$ cat src/rtl/axil_csr_pkg.sv
// Shared types, response codes and byte-merge helper for the AXI4-Lite CSR bank.
// Optional round-robin read/write arbitration is enabled by defining AXIL_CSR_RR_ARB_EN.
package axil_csr_pkg;

  typedef enum logic [1:0] {
    ACC_RW   = 2'b00,
    ACC_RO   = 2'b01,
    ACC_WO   = 2'b10,
    ACC_NONE = 2'b11
  } access_t;

  localparam logic [1:0] RESP_OKAY   = 2'b00;
  localparam logic [1:0] RESP_SLVERR = 2'b10;

  typedef enum logic [1:0] {
    IDLE,
    WR_RESP,
    RD_RESP
  } state_t;

  function automatic logic [7:0] byte_merge(input logic [7:0] old_byte,
                                            input logic [7:0] new_byte,
                                            input logic       strb);
    return strb ? new_byte : old_byte;
  endfunction

endpackage

$ cat src/rtl/axil_csr_regs.sv
// Register storage for the CSR bank: strobe merge, write pulses, access checks and read mux.
module axil_csr_regs
  import axil_csr_pkg::*;
#(
  parameter int                          DATA_W     = 32,
  parameter int                          NUM_REGS   = 8,
  parameter int                          IDX_W      = 4,
  parameter logic [2*NUM_REGS-1:0]       REG_ACCESS = '0,
  parameter logic [NUM_REGS*DATA_W-1:0]  REG_RST    = '0
) (
  input  logic                         clk,
  input  logic                         arst_n,
  input  logic                         wr_en,
  input  logic [IDX_W-1:0]             wr_idx,
  input  logic [DATA_W-1:0]            wr_data,
  input  logic [DATA_W/8-1:0]          wr_strb,
  output logic                         wr_ok,
  input  logic [IDX_W-1:0]             rd_idx,
  output logic [DATA_W-1:0]            rd_data,
  output logic                         rd_ok,
  input  logic [NUM_REGS*DATA_W-1:0]   hw_status,
  output logic [NUM_REGS*DATA_W-1:0]   reg_q,
  output logic [NUM_REGS-1:0]          wr_pulse
);

  logic [NUM_REGS*DATA_W-1:0] reg_d;
  logic [NUM_REGS-1:0]        pulse_d, pulse_q;

  function automatic access_t acc_of(input int idx);
    return access_t'(REG_ACCESS[2*idx +: 2]);
  endfunction

  // Only RW/WO registers are writable; a zero strobe still counts as a commit.
  always_comb begin
    reg_d   = reg_q;
    pulse_d = '0;
    wr_ok   = 1'b0;
    for (int i = 0; i < NUM_REGS; i++) begin
      if (wr_idx == IDX_W'(i) && (acc_of(i) == ACC_RW || acc_of(i) == ACC_WO)) begin
        wr_ok = 1'b1;
        if (wr_en) begin
          pulse_d[i] = 1'b1;
          for (int b = 0; b < DATA_W/8; b++) begin
            reg_d[i*DATA_W + 8*b +: 8] = byte_merge(reg_q[i*DATA_W + 8*b +: 8],
                                                    wr_data[8*b +: 8], wr_strb[b]);
          end
        end
      end
    end
  end

  always_comb begin
    rd_data = '0;
    rd_ok   = 1'b0;
    for (int i = 0; i < NUM_REGS; i++) begin
      if (rd_idx == IDX_W'(i)) begin
        if (acc_of(i) == ACC_RW) begin
          rd_data = reg_q[i*DATA_W +: DATA_W];
          rd_ok   = 1'b1;
        end else if (acc_of(i) == ACC_RO) begin
          rd_data = hw_status[i*DATA_W +: DATA_W];
          rd_ok   = 1'b1;
        end
      end
    end
  end

  always_ff @(posedge clk or negedge arst_n) begin
    if (!arst_n) begin
      reg_q   <= REG_RST;
      pulse_q <= '0;
    end else begin
      reg_q   <= reg_d;
      pulse_q <= pulse_d;
    end
  end

  assign wr_pulse = pulse_q;

endmodule

$ cat src/rtl/axil_csr_bank.sv
// AXI4-Lite CSR bank top: channel capture, read/write arbitration and response FSM.
// Define AXIL_CSR_RR_ARB_EN for round-robin arbitration; default is fixed write priority.
module axil_csr_bank
  import axil_csr_pkg::*;
#(
  parameter int                          DATA_W     = 32,
  parameter int                          ADDR_W     = 6,
  parameter int                          NUM_REGS   = 8,
  parameter logic [2*NUM_REGS-1:0]       REG_ACCESS = {NUM_REGS{2'b00}},
  parameter logic [NUM_REGS*DATA_W-1:0]  REG_RST    = '0
) (
  input  logic                         clk,
  input  logic                         arst_n,
  input  logic [ADDR_W-1:0]            awaddr,
  input  logic                         awvalid,
  output logic                         awready,
  input  logic [DATA_W-1:0]            wdata,
  input  logic [DATA_W/8-1:0]          wstrb,
  input  logic                         wvalid,
  output logic                         wready,
  output logic [1:0]                   bresp,
  output logic                         bvalid,
  input  logic                         bready,
  input  logic [ADDR_W-1:0]            araddr,
  input  logic                         arvalid,
  output logic                         arready,
  output logic [DATA_W-1:0]            rdata,
  output logic [1:0]                   rresp,
  output logic                         rvalid,
  input  logic                         rready,
  input  logic [NUM_REGS*DATA_W-1:0]   hw_status,
  output logic [NUM_REGS*DATA_W-1:0]   reg_q,
  output logic [NUM_REGS-1:0]          wr_pulse
);

  localparam int STRB_W = DATA_W / 8;
  localparam int OFF    = $clog2(STRB_W);
  localparam int IDX_W  = ADDR_W - OFF;

  state_t              state_q, state_d;
  logic                aw_held_q, aw_held_d, w_held_q, w_held_d, ar_held_q, ar_held_d;
  logic [IDX_W-1:0]    aw_idx_q, aw_idx_d, ar_idx_q, ar_idx_d;
  logic [DATA_W-1:0]   wdata_q, wdata_d, rdata_q, rdata_d;
  logic [STRB_W-1:0]   wstrb_q, wstrb_d;
  logic                bvalid_q, bvalid_d, rvalid_q, rvalid_d;
  logic [1:0]          bresp_q, bresp_d, rresp_q, rresp_d;
  logic                wr_ready, grant_wr, grant_rd, wr_ok, rd_ok;
  logic [DATA_W-1:0]   rd_data;
  logic                unused_addr_lsbs;

  assign unused_addr_lsbs = ^{awaddr, araddr};

`ifdef AXIL_CSR_RR_ARB_EN
  logic last_grant_q, last_grant_d;

  // last_grant = 0 means the next contended slot goes to the write.
  always_comb begin
    wr_ready     = aw_held_q & w_held_q;
    grant_wr     = (state_q == IDLE) & wr_ready & (!ar_held_q | !last_grant_q);
    grant_rd     = (state_q == IDLE) & ar_held_q & !grant_wr;
    last_grant_d = last_grant_q;
    if ((state_q == IDLE) && wr_ready && ar_held_q) last_grant_d = ~last_grant_q;
  end

  always_ff @(posedge clk or negedge arst_n) begin
    if (!arst_n) last_grant_q <= 1'b0;
    else         last_grant_q <= last_grant_d;
  end
`else
  always_comb begin
    wr_ready = aw_held_q & w_held_q;
    grant_wr = (state_q == IDLE) & wr_ready;
    grant_rd = (state_q == IDLE) & ar_held_q & !wr_ready;
  end
`endif

  axil_csr_regs #(
    .DATA_W    (DATA_W),
    .NUM_REGS  (NUM_REGS),
    .IDX_W     (IDX_W),
    .REG_ACCESS(REG_ACCESS),
    .REG_RST   (REG_RST)
  ) u_regs (
    .clk      (clk),
    .arst_n   (arst_n),
    .wr_en    (grant_wr),
    .wr_idx   (aw_idx_q),
    .wr_data  (wdata_q),
    .wr_strb  (wstrb_q),
    .wr_ok    (wr_ok),
    .rd_idx   (ar_idx_q),
    .rd_data  (rd_data),
    .rd_ok    (rd_ok),
    .hw_status(hw_status),
    .reg_q    (reg_q),
    .wr_pulse (wr_pulse)
  );

  // Held flags stay set until the response handshake, which keeps each channel's ready low.
  always_comb begin
    state_d   = state_q;
    aw_held_d = aw_held_q;
    aw_idx_d  = aw_idx_q;
    w_held_d  = w_held_q;
    wdata_d   = wdata_q;
    wstrb_d   = wstrb_q;
    ar_held_d = ar_held_q;
    ar_idx_d  = ar_idx_q;
    bvalid_d  = bvalid_q;
    bresp_d   = bresp_q;
    rvalid_d  = rvalid_q;
    rresp_d   = rresp_q;
    rdata_d   = rdata_q;

    if (awvalid && !aw_held_q) begin
      aw_held_d = 1'b1;
      aw_idx_d  = awaddr[ADDR_W-1:OFF];
    end
    if (wvalid && !w_held_q) begin
      w_held_d = 1'b1;
      wdata_d  = wdata;
      wstrb_d  = wstrb;
    end
    if (arvalid && !ar_held_q) begin
      ar_held_d = 1'b1;
      ar_idx_d  = araddr[ADDR_W-1:OFF];
    end

    case (state_q)
      IDLE: begin
        if (grant_wr) begin
          bvalid_d = 1'b1;
          bresp_d  = wr_ok ? RESP_OKAY : RESP_SLVERR;
          state_d  = WR_RESP;
        end else if (grant_rd) begin
          rvalid_d = 1'b1;
          rdata_d  = rd_data;
          rresp_d  = rd_ok ? RESP_OKAY : RESP_SLVERR;
          state_d  = RD_RESP;
        end
      end
      WR_RESP: begin
        if (bready) begin
          bvalid_d  = 1'b0;
          aw_held_d = 1'b0;
          w_held_d  = 1'b0;
          state_d   = IDLE;
        end
      end
      RD_RESP: begin
        if (rready) begin
          rvalid_d  = 1'b0;
          ar_held_d = 1'b0;
          state_d   = IDLE;
        end
      end
      default: state_d = IDLE;
    endcase
  end

  always_ff @(posedge clk or negedge arst_n) begin
    if (!arst_n) begin
      state_q   <= IDLE;
      aw_held_q <= 1'b0;
      aw_idx_q  <= '0;
      w_held_q  <= 1'b0;
      wdata_q   <= '0;
      wstrb_q   <= '0;
      ar_held_q <= 1'b0;
      ar_idx_q  <= '0;
      bvalid_q  <= 1'b0;
      bresp_q   <= 2'b00;
      rvalid_q  <= 1'b0;
      rresp_q   <= 2'b00;
      rdata_q   <= '0;
    end else begin
      state_q   <= state_d;
      aw_held_q <= aw_held_d;
      aw_idx_q  <= aw_idx_d;
      w_held_q  <= w_held_d;
      wdata_q   <= wdata_d;
      wstrb_q   <= wstrb_d;
      ar_held_q <= ar_held_d;
      ar_idx_q  <= ar_idx_d;
      bvalid_q  <= bvalid_d;
      bresp_q   <= bresp_d;
      rvalid_q  <= rvalid_d;
      rresp_q   <= rresp_d;
      rdata_q   <= rdata_d;
    end
  end

  assign awready = !aw_held_q;
  assign wready  = !w_held_q;
  assign arready = !ar_held_q;
  assign bvalid  = bvalid_q;
  assign bresp   = bresp_q;
  assign rvalid  = rvalid_q;
  assign rresp   = rresp_q;
  assign rdata   = rdata_q;

endmodule

$ cat config.mk
export PLATFORM = ihp-sg13g2
export DESIGN_NAME = axil_csr_bank
export DESIGN_NICKNAME = d
export VERILOG_FILES = /design/src/rtl/axil_csr_pkg.sv /design/src/rtl/axil_csr_regs.sv /design/src/rtl/axil_csr_bank.sv
export SDC_FILE = /design/constraint.sdc
export NUM_CORES = 1
export LEC_CHECK = 0
export BUFFER_PORTS_ARGS = -buffer_cell sg13g2_buf_2
export CAP_MARGIN = 20
export CORE_MARGIN = 35
export CORE_UTILIZATION = 51
export DETAILED_ROUTE_END_ITERATION = 6
export GPL_TIMING_DRIVEN = 0
export PLACE_DENSITY_LB_ADDON = 0.3
export REMOVE_ABC_BUFFERS = 1
export SLEW_MARGIN = 20
export SYNTH_ARGS = -nofsm -noshare
export SYNTH_HDL_FRONTEND = slang
export SYNTH_SLANG_ARGS = --single-unit
export TNS_END_PERCENT = 50
$ cat constraint.sdc
create_clock -name clk -period 1.7 [get_ports clk]
set_clock_uncertainty 0.2 [all_clocks]
set_input_delay 0.085 -clock clk [delete_from_list [all_inputs] [get_ports clk]]
set_output_delay 0.085 -clock clk [all_outputs]
set_load 0.02 [all_outputs]
Yosys cells after proc, flatten, opt, wreduce, memory -nomap -nowiden
Cells that the tools add are included.

cells by class
  equal/unequal tests = 22
  multiplexer cells = 56
  bitwise operators = 5
  reductions and logical operators = 49

operator list
  cell                                                             number
  32-bit 2-to-1 mux                                                8
  3-bit AND reduction                                              35
  1-bit 2-to-1 mux                                                 39
  4-bit by 3-bit == test with 1-bit output, second input constant  8
  4-bit by 2-bit == test with 1-bit output, second input constant  4
  2-bit 2-to-1 mux                                                 6
  2-bit != test, second input constant                             5
  4-bit by 1-bit == test with 1-bit output, second input constant  2
  4-bit logical NOT                                                2
  2-bit one-hot mux with 3 select lines                            1
  1-bit AND                                                        4
  1-bit logical NOT                                                4
  1-bit one-hot mux with 2 select lines                            2
  4-bit AND reduction                                              1
  2-bit nonzero test                                               2
  1-bit logical AND                                                3
  3-bit != test, second input constant                             1
  2-bit by 1-bit == test with 1-bit output, second input constant  1
  2-bit == test, second input constant                             1
  2-bit logical NOT                                                1
  2-bit AND reduction                                              1
  1-bit NOT                                                        1

storage, ports and cells
  register bits after elaboration = 351

Depth between registers and ports, before layout
Gate-level depths: netlist of run 1.

  word-level depth = 10
  gate-level depth with buffers = 8
  gate-level depth less buffers = 5

Cells and area by module
A second synthesis of run 1 with hierarchy kept.

second synthesis, totals
  cells, all modules = 1,175
  area total of the unflattened synthesis = 29,116.9 um2

modules (own cells, without submodules)
  module         times used  cells an instance  area each (um2)  seq. area each (um2)
  axil_csr_regs  1           970                23,051.3         12,933.0
  axil_csr_bank  1           205                6,065.5          4,164.0

Worst setup path after synthesis of run 1
OpenSTA, ideal clock, no wires.

  kind = register -> register
  start point = reg state_q[1]
  end point = reg u_regs.reg_q[159]
  arrival = 1.032 ns
  data required time = 1.381 ns
  path slack = 0.349 ns
  cell stages (with the launch flop) = 9
  path through = dfrbpq_1 -> buf_16 -> nor2_2 -> nand4_1 -> buf_4 -> nor3_2 -> nand2_2 -> buf_8 -> mux2_1

on the way
  cells in the longest elaborated chain, start to end = 3

RTL lines
  element                        RTL line              RTL
  from (decl)                    axil_csr_bank.sv:40   state_t state_q, state_d;
  from (signal assigned)         axil_csr_bank.sv:177  state_q <= state_d;
  2-bit logical NOT              axil_csr_bank.sv:72   grant_wr = (state_q == IDLE) & wr_ready;
  1-bit AND                      axil_csr_bank.sv:72
  3-bit AND reduction (no line)  -
  to (signal assigned)           axil_csr_regs.sv:73   reg_q <= reg_d;
  to (decl)                      axil_csr_regs.sv:22   output logic [NUM_REGS*DATA_W-1:0] reg_q,

Every way passes these cells.
A chain may end at the register's enable or synchronous reset.

Worst setup path after layout of run 1
  start point = in wvalid
  end point = reg wdata_q[9]

on the way
  cells in the longest elaborated chain, start to end = 1

RTL lines
  element               RTL line              RTL
  from (decl)           axil_csr_bank.sv:19   input logic wvalid,
  1-bit logical AND     axil_csr_bank.sv:119  if (wvalid && !w_held_q) begin
  to (signal assigned)  axil_csr_bank.sv:181  wdata_q <= wdata_d;
  to (decl)             axil_csr_bank.sv:43   logic [DATA_W-1:0] wdata_q, wdata_d, rdata_q, rdata_d;

Every way passes these cells.

==> summary.txt, run 1 <==
Outcome
  • Outcome: finished clean

Floorplan
  • Die X: 308 microns
  • Io pins: 616
  • Initial Util: 51.7%
  • Die Span Y: 308 microns
  • Die area: 0.0947 sq mm
  • # Taps: 0
  • Core box area: 0.0557 sq mm
  • Row cnt: 62

Critical path
  • R2R setup slack: 0.04 ns
  • Critical path peak fanout: 8
  • CP peak stage delay: 0.35 ns
  • Critical path's top delay family: buffers and inverters
  • Crit path cell chain: dlygate4sd3_1 -> buf_2 -> inv_1 -> nor2_1 -> buf_1 -> buf_1 -> buf_2 -> mux2_1
  • Worst path bufs/invs: 6
  • WP data required: 1.70 ns
  • WP data arrival: 1.66 ns
  • Critical Path Slowest Stage Cell: dlygate4sd3_1
  • CP endpoint kind: flip-flop
  • Critical path class: in2reg
  • Worst setup SP type: primary input

Power and ir drop
  • Cell Int Power: 25800 uW
  • Sequential Power Share: 47.7%
  • PD cells: 1020 mW/mm^2
  • Clock group share of total power: 18.6%
  • P_sw: 11300 uW
  • Comb power frac: 33.7%
  • Max IR drop VDD: 26800 uV
  • Leak: 1.54 uW
  • Sw Share: 30.5%

Synthesis
  • Mapped Area: 0.0288 sq mm
  • Register area share after synthesis: 59.4%
  • Synth Area per Inst: 23.3 sq um
  • Post-synth cell types: 35
  • Yosys reg bits: 349
  • Cell count after synthesis: 1236
  • Yosys warnings: 1

STA
  • Max-fanout violation count: 0
  • Period minus WS final: 1.66 ns
  • Fin crit share: 97.7%
  • # setup viols final: 0
  • Measured slew at the worst slew-check pin: 0.417 ns
  • Max-slew headroom: 83.4%
  • Final Hold Fails: 0
  • PnR worst setup slack: 0.0399 ns
  • Max Slew Vio Count: 0
  • RSZ-0062 raised after global routing: yes
  • Fmax: 0.602 GHz

Layout
  • Commonest cells after routing, fill and taps aside: buf_2, mux2_1, dfrbpq_1
  • Area grow syn2layout: 25.8%
  • Final core utilization: 65.1%
  • Fillcell total: 2477
  • Multi-input logic area: 0.0101 sq mm
  • Final-stage net count: 2084
  • Register area: 0.0171 sq mm
  • # diodes: 0
  • Finished Cell Area: 0.0362 sq mm
  • Layout cell share with drive strength beyond 1: 31.7%
  • Final cell count without fillers: 1776
  • Commonest non-fill, non-tap cell in the layout: buf_2

Place
  • Placer Congestion: 0.605
  • Placed instance count: 1614
  • PortBufs: 353
  • Dpl ws: -1.23 ns
  • DP Area: 0.0317 sq mm
  • DP HPWL: 68.0 mm

Global routing
  • Vias in the first global route: 12586
  • Largest net degree at the start of global routing: 9
  • Grt ovf: 0
  • First-pass GRT wire length: 119 mm
  • Initial antenna violation count: 0
  • GR Util All Layers: 11.8%

Detailed routing
  • 1st-pass router iterations: 5
  • Routed vias/inst: 6.75
  • DRC Markers: 0
  • DR WL/cell: 50.1 microns
  • Final WL: 89.1 mm
  • Number of routed nets with antenna violations: 0
  • Total number of vias: 11989
  • DRT iter0 DRCs: 998

CTS
  • Max H-tree Level: 3
  • CTS Sinks: 349
  • Clock Latency Late Sink: 0.32 ns
  • Clock transition at path regs: 0.03 ns
  • Num CTS Buffers: 53
  • Clock Tree Buf Depth: 3
  • Root Buffer: buf_8
  • CTS tree: built

Min path
  • HP Class: reg2reg

Job
  • Max-capacitance violation count: 0
==> worst min-delay path, cell delays in order, from the launching register on <==
cell	delay [ns]
dfrbpq_1	0.18
nand2_1	0.04
o21ai_1	0.04
==> cell usage after synthesis, drive strengths merged <==
cell      n  area, sq um
a21o     12          152
a21oi    30          272
a221oi    4         58.1
a22oi    92          998
and2     14          129
and3      4         50.8
buf     134         1510
dfrbpq  349        17100
inv      33          187
mux2    358         6500
mux4      2         76.2
nand2    48          410
nand2b   13          118
nand3    28          254
nand3b    1         12.7
nand4     2         21.8
nor2     57          417
nor2b    15          140
nor3     16          174
nor4      4         54.4
o21ai    13          118
or2       6         54.4
tielo     1         7.26
==> what timing repair did <==
item                                    4_1_cts  5_1_grt
endpoints found under the hold margin        51        0
pin swaps                                    13        4
gates resized for setup                      88       46
hold buffers                                 59        0
setup buffers                                34       13
endpoints found under the setup margin      313      184
==> registers in the layout, indices dropped and copies added (netlist names) <==
name	flops
u_regs.reg_q	256
rdata	32
wdata_q	32
u_regs.wr_pulse	8
ar_idx_q	4
aw_idx_q	4
wstrb_q	4
state_q	2
ar_held_q	1
aw_held_q	1
bresp	1
bvalid	1
rresp	1
rvalid	1
w_held_q	1
==> logic make-up (layout without fill, tap and decap cells) <==
family	Yosys count	in the layout	share of synthesized area, %
DFF	349	349	59.4
muxes	360	360	22.8
buffers and inverters	167	706	5.88
other	1	2	0.0252
AOI/OAI and AO/OA	151	151	5.55
and+or+nand+nor	208	208	6.37
==> path summary, 6_finish.rpt <==
check | depth (start not counted) | start | end
worst max-delay path | 8 | wvalid | wdata_q[9]
worst min-delay path | 2 | rdata[20] | rdata[20]
worst max register to register | 7 | ar_idx_q[0] | rdata[23]
worst min register to register | 2 | rdata[20] | rdata[20]
max in group asynchronous | 7 | arst_n | u_regs.reg_q[217]
min in group asynchronous | 3 | arst_n | wstrb_q[1]
==> layout make-up <==
| cell class | count | area share (%) |
|---|---|---|
| Multi-Input combinational cell | 719 | 28.0 |
| Clock buffer | 58 | 6.66 |
| Inverter | 33 | 0.516 |
| Timing Repair Buffer | 615 | 17.6 |
| Tie cell | 2 | 0.0401 |
| Sequential cell | 349 | 47.2 |
==> power by group through the flow <==
stage                     clock network [uW]  registers, uW  logic (uW)
after floorplan                            0          19300        4030
after global placement                     0          18700       10300
after detailed placement                   0          17700       11600
after CTS                               6880          17600       12300
after global routing                    7150          17900       13300
final                                   6920          17700       12500
==> metrics by stage <==
stage	power (uW)	hold WS, ns	TNS [ns]
after floorplan	23300	-0.0194	-24.90
after global placement	29000	0.0504	-1144.85
after detailed placement	29200	0.0577	-81.06
after CTS	36800	0.0792	-13.99
after global routing	38400	0.0760	-0.0259
final	37100	0.0925	0
==> per-layer routing <==
metal,track usage [%],routed length [microns],vias to the layer above
Metal2,24.7,39400,5866
Metal1,-,-,5709
Metal4,0.510,3450,12
Metal5,0,60,-
Metal3,22.1,46200,402
Note: power is estimated with default switching activity, not from simulation.
==> inputs of run 2 (changes only) <==
--- a/config.mk
+++ b/config.mk
@@ -13,6 +13,7 @@
 export GPL_TIMING_DRIVEN = 0
 export PLACE_DENSITY_LB_ADDON = 0.3
 export REMOVE_ABC_BUFFERS = 1
+export SETUP_SLACK_MARGIN = 0.3
 export SLEW_MARGIN = 20
 export SYNTH_ARGS = -nofsm -noshare
 export SYNTH_HDL_FRONTEND = slang
==> run 2 against run 1 <==
Against the previous run:
- global-route usage is 0.37 points higher
- sequential cell count stayed put
- register-to-register slack better by 0.15 ns
- via count is 3.5% higher
- total power is 3.3% higher
- non-clock buffer count is 85 higher
- sequential share of layout area is 2.2 points lower
- critical path depth is 1 lower
- wire length is 3.0% higher
- clock power hardly changed
- core utilization is 3.2 points higher
- combinational power is 10% higher
- largest cell class unchanged
==> summary.txt, run 2 (same netlist as run 1, synthesis figures left out) <==
Outcome
  • Outcome: finished clean

Power and ir drop
  • Leak: 1.48 uW (-4.2%)
  • Sw Share: 30.4% (-0.18 points)
  • Clock group share of total power: 18.1% (-0.5 points)
  • P_sw: 11600 uW (+2.7%)
  • Max IR drop VDD: 26600 uV (-0.87%)
  • PD cells: 1010 mW/mm^2 (-1.6%)
  • Cell Int Power: 26700 uW (+3.6%)
  • Comb power frac: 35.9% (+2.2 points)
  • Sequential Power Share: 46.1% (-1.6 points)

Place
  • PortBufs: 353 (unchanged)
  • DP HPWL: 68.0 mm (unchanged)
  • Placer Congestion: 0.605 (unchanged)

Critical path
  • Critical Path Source: aw_held_q
  • Critical Path Slowest Stage Cell: and3_2
  • Worst r2r src: aw_held_q
  • Critical path class: reg2reg
  • Critical path's top delay family: simple AND/OR/NAND/NOR gates
  • WP data arrival: 1.51 ns (-0.15 ns)
  • CP endpoint kind: flip-flop
  • Most common cell on crit path: nand2_2
  • Crit path cell chain: nand2_2 -> nor4_2 -> buf_2 -> and3_2 -> nand2_2 -> buf_8 -> mux2_1
  • WP data required: 1.70 ns (about the same)
  • CP peak stage delay: 0.24 ns (-0.11 ns)
  • Critical path peak fanout: 5 (-3)
  • Worst path bufs/invs: 2 (-4)
  • Worst setup SP type: flip-flop

CTS
  • Clock Latency Late Sink: 0.32 ns (about the same)
  • Num CTS Buffers: 53 (unchanged)
  • Clock Tree Buf Depth: 3 (unchanged)
  • CTS Sinks: 349 (unchanged)
  • Max H-tree Level: 3 (unchanged)
  • Clock transition at path regs: 0.03 ns (about the same)
  • CTS tree: built
  • Root Buffer: buf_8

STA
  • RSZ-0062 raised after global routing: yes
  • Fin crit share: 88.9% (-8.7 points)
  • Max-fanout violation count: 0 (unchanged)
  • Setup TNS: 0 ns (unchanged)
  • Hold Slack: 0.0923 ns (-0.000199 ns)
  • Max-slew headroom: 84.4% (+1.0 points)
  • Period minus WS final: 1.51 ns (-0.148 ns)
  • Max Slew Vio Count: 0 (unchanged)
  • Measured slew at the worst slew-check pin: 0.392 ns (-0.0251 ns)
  • # setup viols final: 0 (unchanged)
  • Final Hold Fails: 0 (unchanged)
  • Fmax: 0.661 GHz (+9.8%)

Global routing
  • First-pass GRT wire length: 123 mm (+3.3%)
  • Initial antenna violation count: 0 (unchanged)
  • Grt ovf: 0 (unchanged)
  • GR Util All Layers: 12.2% (+0.37 points)
  • Vias in the first global route: 12925 (+2.7%)
  • Largest net degree at the start of global routing: 9 (unchanged)

Layout
  • Final-stage net count: 2169 (+4.1%)
  • # diodes: 0 (unchanged)
  • Max reg flops: 256 (unchanged)
  • Commonest cells after routing, fill and taps aside: buf_2, mux2_1, dfrbpq_1
  • Commonest non-fill, non-tap cell in the layout: buf_2
  • Area grow syn2layout: 32.0%
  • Fillcell total: 2338 (-5.6%)
  • Reg with most FFs: u_regs.reg_q
  • Layout cell share with drive strength beyond 1: 34.4% (+2.7 points)

Detailed routing
  • DRT iter0 DRCs: 980 (-1.8%)
  • Metal3 routed WL: 46.4 mm (+0.60%)
  • 1st-pass router iterations: 5 (unchanged)
  • Number of routed nets with antenna violations: 0 (unchanged)
  • DR WL Metal4: 3.67 mm (+6.5%)
  • DR WL/cell: 49.3 microns (-1.7%)
  • Total number of vias: 12410 (+3.5%)
  • DRC Markers: 0 (unchanged)
  • Routed vias/inst: 6.67 (-1.2%)
  • Final WL: 91.7 mm (+3.0%)
  • WL Metal2: 41.4 mm (+5.1%)

Floorplan
  • Core box area: 0.0557 sq mm (unchanged)
  • # Taps: 0 (unchanged)
  • Die area: 0.0947 sq mm (unchanged)
  • Initial Util: 51.7% (unchanged)
  • Die X: 308 microns (unchanged)
  • Io pins: 616 (unchanged)
  • Die Span Y: 308 microns (unchanged)
  • Row cnt: 62 (unchanged)

Min path
  • Hold_sp: rdata[20]
  • HP Class: reg2reg

Job
  • Max-capacitance violation count: 0 (unchanged)
run 2: changes by cell type in the layout (fill, tap and decap cells not counted), moves of 2 or more:
cell	previous run	this run
buf_8	43	88
buf_1	127	140
buf_2	377	388
buf_16	48	57
buf_4	19	25
and3_1	2	0
and3_2	2	4
run 2: worst register-to-register path: stages (launching register included):
cell and delay, ns:
dfrbpq_2 0.20, nand2_2 0.08, nor4_2 0.14, buf_2 0.14, and3_2 0.24, nand2_2 0.12, buf_8 0.12, mux2_1 0.14
run 2: cell type report:
type	instances	area [sq um]	share of cell area, %
clock buffers	58	2410	6.35
inverters	33	192	0.506
multi-input cells	719	10200	26.7
flip-flops and latches	349	17100	45.0
tie cells	2	14.5	0.0382
repair buffers	700	8130	21.4
run 2: power groups by stage:
stage	clock (uW)	sequential, uW	combinational [uW]
after floorplan	0	19300	4030
after global placement	0	18700	10300
after detailed placement	0	17700	11600
after CTS	6880	17600	13600
after global routing	7160	17900	14600
final	6930	17700	13800
run 2: through the flow:
step	util (%)	instance area (sq um)	worst slack, ns	instances	total power, uW
final	68.3	38000	0.188	1861	38400
after global routing	68.3	38000	0.134	1861	39600
after CTS	67.9	37800	0.232	1852	38000
after detailed placement	56.9	31700	-1.23	1614	29200
after global placement	54.8	30500	-3.06	1456	29000
after floorplan	-	27300	-0.533	1103	23300
run 2: worst paths after layout:
kind / to / slack (ns) / depth (start not counted)
setup / recovery: u_regs.reg_q[114] / 0.19 / 7
hold / removal: rdata[20] / 0.09 / 2
setup reg to reg: u_regs.reg_q[114] / 0.19 / 7
hold reg to reg: rdata[20] / 0.09 / 2
max in group asynchronous: u_regs.reg_q[217] / 0.21 / 7
min in group asynchronous: u_regs.reg_q[233] / 0.16 / 3
run 2: timing repair:
action | in CTS | in global routing
endpoints found under the hold margin | 51 | 0
hold buffers | 60 | 0
gates resized for setup | 214 | 21
pin swaps | 69 | 16
setup buffers | 120 | 9
endpoints found under the setup margin | 342 | 337
run 2: metal layers:
metal / GRT usage (%) / part of all wire [%] / up-vias
Metal2: 26.0 / 45 / 6113
Metal4: 0.591 / 4.0 / 8
Metal3: 22.3 / 51 / 419
Metal5: 0 / 0.26 / -
Metal1: - / - / 5870
==> inputs of run 3 (changes only) <==
--- a/config.mk
+++ b/config.mk
@@ -12,6 +12,7 @@
 export DETAILED_ROUTE_END_ITERATION = 6
 export GPL_TIMING_DRIVEN = 0
 export PLACE_DENSITY_LB_ADDON = 0.3
+export RECOVER_POWER = 25
 export REMOVE_ABC_BUFFERS = 1
 export SETUP_SLACK_MARGIN = 0.3
 export SLEW_MARGIN = 20
==> run 3 against run 2 <==
Against the previous run:
- sequential cell count unchanged
- non-clock buffer count unchanged
- final cell count unchanged
- critical path depth unchanged
- via count about the same
- worst hold slack got worse by 0.0047 ns
- wire length about the same
- worst setup slack got worse by 0.028 ns
- sequential power about the same
- critical endpoint is now u_regs.reg_q[217]
- largest cell class unchanged
==> summary.txt, run 3 (same netlist as run 1, synthesis figures left out) <==
Place
  • DP HPWL: 68.0 mm (unchanged)
  • Dpl ws: -1.23 ns (unchanged)
  • PortBufs: 353 (unchanged)
  • Placer Congestion: 0.605 (unchanged)

Floorplan
  • # Taps: 0 (unchanged)
  • Die area: 0.0947 sq mm (unchanged)
  • Io pins: 616 (unchanged)
  • Die Span Y: 308 microns (unchanged)
  • Row cnt: 62 (unchanged)
  • Die X: 308 microns (unchanged)
  • Initial Util: 51.7% (unchanged)
  • Core box area: 0.0557 sq mm (unchanged)

Detailed routing
  • 1st-pass router iterations: 5 (unchanged)
  • Number of routed nets with antenna violations: 0 (unchanged)
  • Final WL: 91.7 mm (about the same)
  • Total number of vias: 12418 (+0.064%)
  • DRT iter0 DRCs: 1029 (+5.0%)
  • DRC Markers: 0 (unchanged)
  • DR WL/cell: 49.3 microns (about the same)
  • Routed vias/inst: 6.67 (about the same)

Layout
  • Final-stage net count: 2169 (unchanged)
  • Reg with most FFs: u_regs.reg_q
  • Fillcell total: 2379 (+1.8%)
  • Commonest cells after routing, fill and taps aside: mux2_1, dfrbpq_1, buf_2
  • Layout cell share with drive strength beyond 1: 30.3% (-4.2 points)
  • Commonest non-fill, non-tap cell in the layout: mux2_1
  • Max reg flops: 256 (unchanged)
  • # diodes: 0 (unchanged)
  • Area grow syn2layout: 31.5%

STA
  • Fin crit share: 90.6% (+1.7 points)
  • Measured slew at the worst slew-check pin: 0.401 ns (+0.00905 ns)
  • Setup TNS: 0 ns (unchanged)
  • # setup viols final: 0 (unchanged)
  • Fmax: 0.649 GHz (-1.8%)
  • Max Slew Vio Count: 0 (unchanged)
  • Period minus WS final: 1.54 ns (+0.0282 ns)
  • Hold Slack: 0.0875 ns (-0.00474 ns)
  • Max-slew headroom: 84.0% (-0.36 points)
  • Final Hold Fails: 0 (unchanged)
  • PnR worst setup slack: 0.160 ns (-0.0282 ns)
  • RSZ-0062 raised after global routing: yes
  • Max-fanout violation count: 0 (unchanged)

Min path
  • Hold Path End: rdata[20]
  • Hold path cells: 2 (unchanged)
  • Hold_sp: rdata[20]
  • HP Class: reg2reg

Critical path
  • R2R depth: 7 (unchanged)
  • Worst setup SP type: primary input
  • Worst r2r src: aw_held_q
  • CP endpoint kind: asynchronous set/reset pin
  • Capturing point of the worst reg2reg path: u_regs.reg_q[114]
  • R2R setup slack: 0.19 ns (about the same)
  • WP data arrival: 1.51 ns (about the same)
  • Critical path class: in2async
  • Critical path peak fanout: 8 (+3)
  • WP data required: 1.67 ns (-0.03 ns)

CTS
  • CTS tree: built
  • Root Buffer: buf_8
  • Num CTS Buffers: 53 (unchanged)
  • CTS Sinks: 349 (unchanged)
  • Clock Tree Buf Depth: 3 (unchanged)
  • Max H-tree Level: 3 (unchanged)
  • Clock Latency Late Sink: 0.32 ns (about the same)
  • Clock transition at path regs: 0.03 ns (about the same)

Job
  • Max-capacitance violation count: 0 (unchanged)

Power and ir drop
  • PD cells: 1010 mW/mm^2 (about the same)
  • Power, Total: 38200 uW (-0.37%)
  • Max IR drop VDD: 26600 uV (about the same)
  • Leak: 1.48 uW (-0.14%)

Global routing
  • GR Util All Layers: 12.2% (unchanged)
  • Grt ovf: 0 (unchanged)
  • Initial antenna violation count: 0 (unchanged)
  • Vias in the first global route: 12925 (unchanged)
  • First-pass GRT wire length: 123 mm (unchanged)
  • Largest net degree at the start of global routing: 9 (unchanged)

Outcome
  • Outcome: finished clean
## run 3: cell types whose count changed in the layout (fill, tap and decap cells not counted)
cell	previous run	this run
dfrbpq_2	7	5
buf_1	140	216
dfrbpq_1	342	344
buf_2	388	312
## run 3: worst max-delay path by stage
stage | start | endpoint | slack, ns | cells after the start
after floorplan | state_q[0] | rdata[25] | -0.53 | 4
after global placement | arst_n | wdata_q[28] | -3.06 | 1
after detailed placement | ar_idx_q[0] | rdata[12] | -1.23 | 10
after CTS | state_q[1] | u_regs.reg_q[104] | 0.23 | 6
after global routing | aw_held_q | u_regs.reg_q[173] | 0.13 | 9
final | arst_n | u_regs.reg_q[217] | 0.16 | 7
## run 3: worst max-delay path: stages
cell	delay [ns]
buf_1	0.11
buf_1	0.21
buf_1	0.19
buf_1	0.20
buf_1	0.22
buf_1	0.27
buf_2	0.23
## run 3: stage by stage
stage	instances	util [%]	area [sq um]
finish	1861	68.0	37900
global route	1861	68.0	37900
CTS	1852	67.9	37800
detailed placement	1614	56.9	31700
global placement	1456	54.8	30500
floorplan	1103	-	27300
## run 3: metal layers
metal / share of wire, % / up-vias / global-route usage (%) / routed length [microns]
Metal1: - / 5880 / - / -
Metal2: 45 / 6105 / 26.0 / 41400
Metal3: 51 / 419 / 22.3 / 46600
Metal4: 3.9 / 14 / 0.591 / 3570
Metal5: 0.082 / - / 0 / 75
## run 3: repair_timing
action / in CTS / in global routing
hold endpoints to repair: 51 / 0
resized for setup: 214 / 21
hold buffers: 60 / 0
endpoints found under the setup margin: 342 / 337
setup buffers: 120 / 9
cloned: 0 / 0
pin swaps: 69 / 16
## run 3: final cells by class
| cell class | instances | area (sq um) | share of cell area, % |
|---|---|---|---|
| Clock buffer | 58 | 2410 | 6.37 |
| Inverter | 33 | 192 | 0.508 |
| Multi-Input combinational cell | 719 | 10200 | 26.8 |
| Sequential cell | 349 | 17100 | 45.2 |
| Tie cell | 2 | 14.5 | 0.0383 |
| Timing Repair Buffer | 700 | 7990 | 21.1 |
## run 3: where the power goes
part	switching (uW)	total [uW]	internal [uW]
Combinational	7510	13600	6130
Sequential	1720	17700	15900
Clock	2420	6930	4510
